<file path="src/rtl/fir_pkg.sv">
// Shared types and arithmetic helpers for the serial FIR.
// Accumulator sizing and saturation bounds live here.
package fir_pkg;

  typedef enum logic [1:0] {
    IDLE,
    MAC,
    OUT
  } state_t;

  function automatic int acc_width(
    input int bw,
    input int taps
  );
    return 2 * bw + $clog2(taps);
  endfunction

  function automatic logic signed [63:0] sat_max(
    input int bw
  );
    return (64'sd1 <<< (bw - 1)) - 64'sd1;
  endfunction

  function automatic logic signed [63:0] sat_min(
    input int bw
  );
    return -(64'sd1 <<< (bw - 1));
  endfunction

endpackage

</file>
<file path="src/rtl/fir_serial_if.sv">
// Sample stream handshake for the serial FIR.
// Master feeds samples and consumes results.
interface fir_serial_if #(
  parameter int bitwidth = 32
);

  logic                       in_valid;
  logic                       in_ready;
  logic signed [bitwidth-1:0] x;
  logic                       out_valid;
  logic                       out_ready;
  logic signed [bitwidth-1:0] y;

  modport master (
    output in_valid,
    output x,
    output out_ready,
    input  in_ready,
    input  out_valid,
    input  y
  );

  modport slave (
    input  in_valid,
    input  x,
    input  out_ready,
    output in_ready,
    output out_valid,
    output y
  );

endinterface

</file>
<file path="src/rtl/fir_mac.sv">
// Registered multiply-accumulate with scaled, saturated result.
// Multiplier kept isolated so it can be pipelined later.
module fir_mac
  import fir_pkg::*;
#(
  parameter int bitwidth = 32,
  parameter int FRAC     = 16,
  parameter int TAPS     = 8
) (
  input  logic                       clk,
  input  logic                       rst_n,
  input  logic                       clr,
  input  logic                       en,
  input  logic                       load,
  input  logic signed [bitwidth-1:0] a,
  input  logic signed [bitwidth-1:0] b,
  output logic signed [bitwidth-1:0] y
);

  localparam int AccW = acc_width(bitwidth, TAPS);
  localparam int PW   = 2 * bitwidth;

  localparam logic signed [AccW-1:0] MAX_A =
    AccW'(sat_max(bitwidth));
  localparam logic signed [AccW-1:0] MIN_A =
    AccW'(sat_min(bitwidth));

  logic signed [AccW-1:0]     acc;
  logic signed [AccW-1:0]     shifted;
  logic signed [PW-1:0]       prod;
  logic signed [bitwidth-1:0] sat;

  assign prod    = PW'(a) * PW'(b);
  assign shifted = acc >>> FRAC;

  // Floor scaling, then clamp to the sample range
  always_comb begin
    sat = shifted[bitwidth-1:0];
    if (shifted > MAX_A) begin
      sat = MAX_A[bitwidth-1:0];
    end else if (shifted < MIN_A) begin
      sat = MIN_A[bitwidth-1:0];
    end
  end

  always_ff @(posedge clk or negedge rst_n) begin
    if (!rst_n) begin
      acc <= '0;
      y   <= '0;
    end else begin
      if (clr) begin
        acc <= '0;
      end else if (en) begin
        acc <= acc + AccW'(prod);
      end
      if (load) begin
        y <= sat;
      end
    end
  end

endmodule

</file>
<file path="src/rtl/fir_serial.sv">
// Time-multiplexed direct-form FIR, one MAC per cycle.
// Holds FSM, coefficient file and circular delay line.
module fir_serial
  import fir_pkg::*;
#(
  parameter int TAPS     = 8,
  parameter int bitwidth = 32,
  parameter int FRAC     = 16,
  parameter int AW       = $clog2(TAPS)
) (
  input  logic                       clk,
  input  logic                       rst,
  fir_serial_if.slave                bus,
  input  logic                       coef_we,
  input  logic [AW-1:0]              coef_addr,
  input  logic signed [bitwidth-1:0] coef_data,
  output logic                       busy
);

  localparam logic [AW:0]   TAPS_W = (AW + 1)'(TAPS);
  localparam logic [AW-1:0] TAPS_A = AW'(TAPS);
  localparam logic [AW-1:0] LAST   = AW'(TAPS - 1);

  state_t state;
  state_t state_nx;

  logic signed [bitwidth-1:0] coef [TAPS];
  logic signed [bitwidth-1:0] dl   [TAPS];

  logic [AW:0]   cnt;
  logic [AW-1:0] head;
  logic [AW-1:0] k;
  logic [AW-1:0] idx;
  logic          accept;
  logic          mac_en;
  logic          fin;
  logic          coef_ok;

  assign bus.in_ready  = rst && (state == IDLE);
  assign bus.out_valid = (state == OUT);
  assign busy          = (state != IDLE);

  assign accept  = bus.in_valid && bus.in_ready;
  assign k       = cnt[AW-1:0];
  assign mac_en  = (state == MAC) && (cnt < TAPS_W);
  assign fin     = (state == MAC) && (cnt == TAPS_W);
  assign coef_ok = ({1'b0, coef_addr} < TAPS_W);

  // (head - k) mod TAPS without a divider
  always_comb begin
    idx = head - k;
    if (head < k) begin
      idx = head + (TAPS_A - k);
    end
  end

  always_ff @(posedge clk or negedge rst) begin
    if (!rst) begin
      state <= IDLE;
    end else begin
      state <= state_nx;
    end
  end

  always_comb begin
    state_nx = state;
    unique case (state)
      IDLE: begin
        if (accept) begin
          state_nx = MAC;
        end
      end
      MAC: begin
        if (fin) begin
          state_nx = OUT;
        end
      end
      OUT: begin
        if (bus.out_ready) begin
          state_nx = IDLE;
        end
      end
      default: state_nx = IDLE;
    endcase
  end

  always_ff @(posedge clk or negedge rst) begin
    if (!rst) begin
      cnt  <= '0;
      head <= '0;
      for (int i = 0; i < TAPS; i++) begin
        dl[i]   <= '0;
        coef[i] <= '0;
      end
    end else begin
      if (state == IDLE && coef_we && coef_ok) begin
        coef[coef_addr] <= coef_data;
      end
      if (accept) begin
        dl[head] <= bus.x;
        cnt      <= '0;
      end else if (mac_en) begin
        cnt <= cnt + (AW + 1)'(1);
      end
      if (fin) begin
        head <= (head == LAST) ? '0 : head + AW'(1);
      end
    end
  end

  fir_mac #(
    .bitwidth (bitwidth),
    .FRAC     (FRAC),
    .TAPS     (TAPS)
  ) u_mac (
    .clk   (clk),
    .rst_n (rst),
    .clr   (accept),
    .en    (mac_en),
    .load  (fin),
    .a     (coef[k]),
    .b     (dl[idx]),
    .y     (bus.y)
  );

endmodule
</file>
<file path="src/flat_wrapper.sv">
// flat-port wrapper written by rule: the top's interface ports become plain ports
module fir_serial_flat import fir_pkg::*;
#(
  parameter int TAPS     = 8,
  parameter int bitwidth = 32,
  parameter int FRAC     = 16,
  parameter int AW       = $clog2(TAPS)
)
  (clk, rst, coef_we, coef_addr, coef_data, busy, bus_in_valid, bus_x, bus_out_ready, bus_in_ready, bus_out_valid, bus_y);
  fir_serial_if #(.bitwidth(bitwidth)) bus_i ();
  input  logic clk;
  input  logic rst;
  input  logic coef_we;
  input  logic [AW-1:0] coef_addr;
  input  logic signed [bitwidth-1:0] coef_data;
  output logic busy;
  input wire logic [$bits(bus_i.in_valid)-1:0] bus_in_valid;
  input wire logic [$bits(bus_i.x)-1:0] bus_x;
  input wire logic [$bits(bus_i.out_ready)-1:0] bus_out_ready;
  output wire logic [$bits(bus_i.in_ready)-1:0] bus_in_ready;
  output wire logic [$bits(bus_i.out_valid)-1:0] bus_out_valid;
  output wire logic [$bits(bus_i.y)-1:0] bus_y;
  assign bus_i.in_valid = bus_in_valid;
  assign bus_i.x = bus_x;
  assign bus_i.out_ready = bus_out_ready;
  assign bus_in_ready = bus_i.in_ready;
  assign bus_out_valid = bus_i.out_valid;
  assign bus_y = bus_i.y;
  fir_serial #(.TAPS(TAPS), .bitwidth(bitwidth), .FRAC(FRAC), .AW(AW)) u_core (.clk(clk), .rst(rst), .bus(bus_i), .coef_we(coef_we), .coef_addr(coef_addr), .coef_data(coef_data), .busy(busy));
endmodule
</file>
<file path="config.mk">
export PLATFORM = asap7
export DESIGN_NAME = fir_serial_flat
export DESIGN_NICKNAME = d
export VERILOG_FILES = /design/src/rtl/fir_pkg.sv /design/src/rtl/fir_serial_if.sv /design/src/rtl/fir_mac.sv /design/src/rtl/fir_serial.sv /design/src/flat_wrapper.sv
export SDC_FILE = /design/constraint.sdc
export NUM_CORES = 2
export LEC_CHECK = 0
export BUFFER_PORTS_ARGS = -buffer_cell BUFx3_ASAP7_75t_R
export CAP_MARGIN = 30
export CELL_PAD_IN_SITES_DETAIL_PLACEMENT = 1
export CELL_PAD_IN_SITES_GLOBAL_PLACEMENT = 1
export CORE_UTILIZATION = 32
export CORNER = TC
export CTS_BUF_LIST = BUFx8_ASAP7_75t_R
export CTS_CLUSTER_DIAMETER = 15
export DETAILED_ROUTE_END_ITERATION = 6
export PLACE_DENSITY = 0.63
export SYNTH_ARGS = -nofsm -noshare
export SYNTH_HDL_FRONTEND = slang
export SYNTH_SLANG_ARGS = --single-unit
</file>
<file path="constraint.sdc">
# times in ps, capacitances in fF
create_clock -name clk -period 2760 [get_ports clk]
set_clock_uncertainty 15 [all_clocks]
set_input_delay 138 -clock clk [delete_from_list [all_inputs] [get_ports clk]]
set_output_delay 138 -clock clk [all_outputs]
set_load 1 [all_outputs]
</file>
==> results.json <==
{
  "outcome": "complete, but fails checks",
  "violations": "max-slew violations",
  "grt_pass1_wl_um": 41600,
  "end_kind": "flip-flop",
  "ff2ff_path_depth": 41,
  "yosysMostFrequentCell": "INVx1",
  "avgSynthCellArea_um2": 0.120,
  "die-area_um2": 3410,
  "worstSetupPathType": "reg2reg",
  "max_freq_mhz": 527,
  "wirelength_um": 27500,
  "setup_viol": 0,
  "worstReg2RegEnd": "u_core.u_mac.acc[63]$_DFFE_PN0P_",
  "yosysWarnings": 1,
  "yosys.area.top_type": "DFFASRHQNx1",
  "rsz0062_at_grt": "false",
  "vias": 70290,
  "synthFlopType": "DFFASRHQNx1",
  "grt_pass1_vias": 70319,
  "grt_overflow": 0,
  "crit_fanout": 91,
  "async_reset_ff_frac": 1.00,
  "cap_violations": 0,
  "cp_data_arrival_time_ps": 1962,
  "h-tree-depth": 3,
  "synth_common_cells": "INVx1, FAx1, AND2x2, AO21x1, NOR2x1",
  "clk_latency_ps": 110,
  "synth_cells": 8457,
  "max_stage_delay_ps": 89,
  "slowest_stage": "OA211x2",
  "clk_pin_slew_ps": 15,
  "cp.buffers_inverters": 7,
  "postCtsSetupBuffers": 0,
  "root_buffer": "BUFx8",
  "drt_iter0_markers": 1438,
  "cts_repair_resize_count": 0,
  "fp.coreArea_um2": 3160,
  "period_minus_slack_ps": 1896,
  "regToRegSetupSlack_ps": 864,
  "fin_nets": 10027,
  "ys_types": 46,
  "initial_core_util": 0.321,
  "io_buffer_count": 106,
  "final_layout_size_suffix_gt1_frac": 0.223,
  "clock-sinks": 620,
  "synth-seq-area-share": 0.231,
  "dr.pass1.iters": 4,
  "cts_tree": "done",
  "syn2layout_area_growth_pct": 4.62,
  "slew_headroom": -0.0563,
  "row_count": 208,
  "worst_path_dominant_cell_family": "compound AO/OA/AOI/OAI gates",
  "die_h_um": 58.4,
  "die_w_um": 58.4,
  "ant_nets": 0,
  "gp_congestion": 0.581,
  "worst_path_most_repeated_cell": "FAx1",
  "ys_ff_latch": 620,
  "r2r-start": "u_core.cnt[0]$_DFFE_PN0P_",
  "grtUsageTotal": 0.0973,
  "syn_area_um2": 1020,
  "nFillCells": 18478,
  "tns_ps": 0,
  "hold_path_class": "in2async",
  "route.detailed.drc": 0,
  "final_hold_viol_count": 0,
  "required_ps": 2826,
  "drv_slew": 33,
  "clock_tree.buffer_depth": 3,
  "synth_area_leaders": "DFFASRHQNx1, FAx1, INVx1, AND2x2, AO21x1",
  "worstMarginPinSlew_ps": 338,
  "cts_inserted_buffers": 81,
  "period_share": 0.687,
  "cts_hold_buf": 0,
  "num_antenna_cells": 0,
  "pin_count": 107,
  "dp_hpwl_um": 20200,
  "grt_max_degree": 129,
  "wl_per_cell_um": 2.88,
  "synth_top_area_frac": 0.231,
  "viasPerCell": 7.38,
  "cp-start-kind": "flip-flop"
}
[flip-flops by register name (all words and copies together), names as in the netlist]
name              cells
u_core.coef         256
u_core.dl           256
u_core.cnt            4
u_core.state          2
u_core.u_mac.acc     67
u_core.head           3
u_core.u_mac.y       32
[worst reg2reg max path: cells and delay by family (launching register included)]
kind	cells	stage delay, ps
AO/OA/AOI/OAI	16	644
flip-flops	1	77
buffers and inverters	7	269
XOR/XNOR	2	64
adder cells (fa/ha/maj)	10	535
AND/OR/NAND/NOR	6	270
[layer usage]
layer	up-vias	track usage	routed length (um)
M7	-	0	0
M6	0	0	3
M5	2	0.0155	639
M4	389	0.0211	2290
M3	3489	0.215	14600
M2	43208	0.219	9940
M1	23202	-	-
[worst max-delay path by stage]
stage / startpoint / to / slack, ps / cells past startpoint
after global placement: u_core.cnt[0]$_DFFE_PN0P_ / u_core.u_mac.acc[63]$_DFFE_PN0P_ / 917 / 39
after global routing: u_core.cnt[0]$_DFFE_PN0P_ / u_core.u_mac.acc[63]$_DFFE_PN0P_ / 814 / 39
after CTS: u_core.cnt[0]$_DFFE_PN0P_ / u_core.u_mac.acc[63]$_DFFE_PN0P_ / 888 / 39
after detailed placement: u_core.cnt[0]$_DFFE_PN0P_ / u_core.u_mac.acc[63]$_DFFE_PN0P_ / 905 / 39
final: u_core.cnt[0]$_DFFE_PN0P_ / u_core.u_mac.acc[63]$_DFFE_PN0P_ / 864 / 41
after floorplan: u_core.cnt[0]$_DFFE_PN0P_ / u_core.u_mac.acc[63]$_DFFE_PN0P_ / 1029 / 48
[cell families (layout without fill, tap and decap cells)]
| group | Yosys count | count (layout) | synth area share |
|---|---|---|---|
| AOI/OAI and AO/OA | 1269 | 1269 | 0.131 |
| xor gates and xnor gates | 466 | 466 | 0.0736 |
| adders and majority gates | 1199 | 1199 | 0.234 |
| buffers and inverters | 2523 | 2350 | 0.124 |
| DFF | 620 | 620 | 0.231 |
| other | 1 | 620 | 0.0000430 |
| and+or+nand+nor | 2379 | 2379 | 0.206 |
[through the flow]
stage,instances,utilization,worst slack (ps),hold slack (ps),instance area (um^2)
CTS,9528,0.336,888,2.54,1060
global placement,9393,0.330,917,52.4,1040
finish,9529,0.336,864,14.4,1060
floorplan,9076,-,1029,49.0,1040
global route,9529,0.336,814,4.58,1060
detailed placement,9393,0.330,905,51.4,1040
[cell usage in the layout, fill, tap and decap left out, drive strengths merged, types with 112 or more instances in the layout]
master and count:
OR3 144, INV 2027, NOR2 641, AND3 422, DFFASRHQN 620, NAND2 338
AND2 681, XNOR2 234, FA 1104, XOR2 232, BUF 322, AO21 665
OA21 112, OA211 164, OAI21 142, TIEHI 620
[area by class of cell]
class,instances,area (um^2),area share
sequential,620,235,0.221
clock buffer,98,17.1,0.0161
inverter,1991,87.1,0.0819
tap,626,18.3,0.0172
clock inverter,37,2.42,0.00228
multi-input combinational,5313,655,0.616
timing repair buffer,224,21.4,0.0202
tie,620,27.1,0.0255
Power is not shown: default switching activity piles up to over one toggle a cycle in this logic, so the estimate is an artifact.
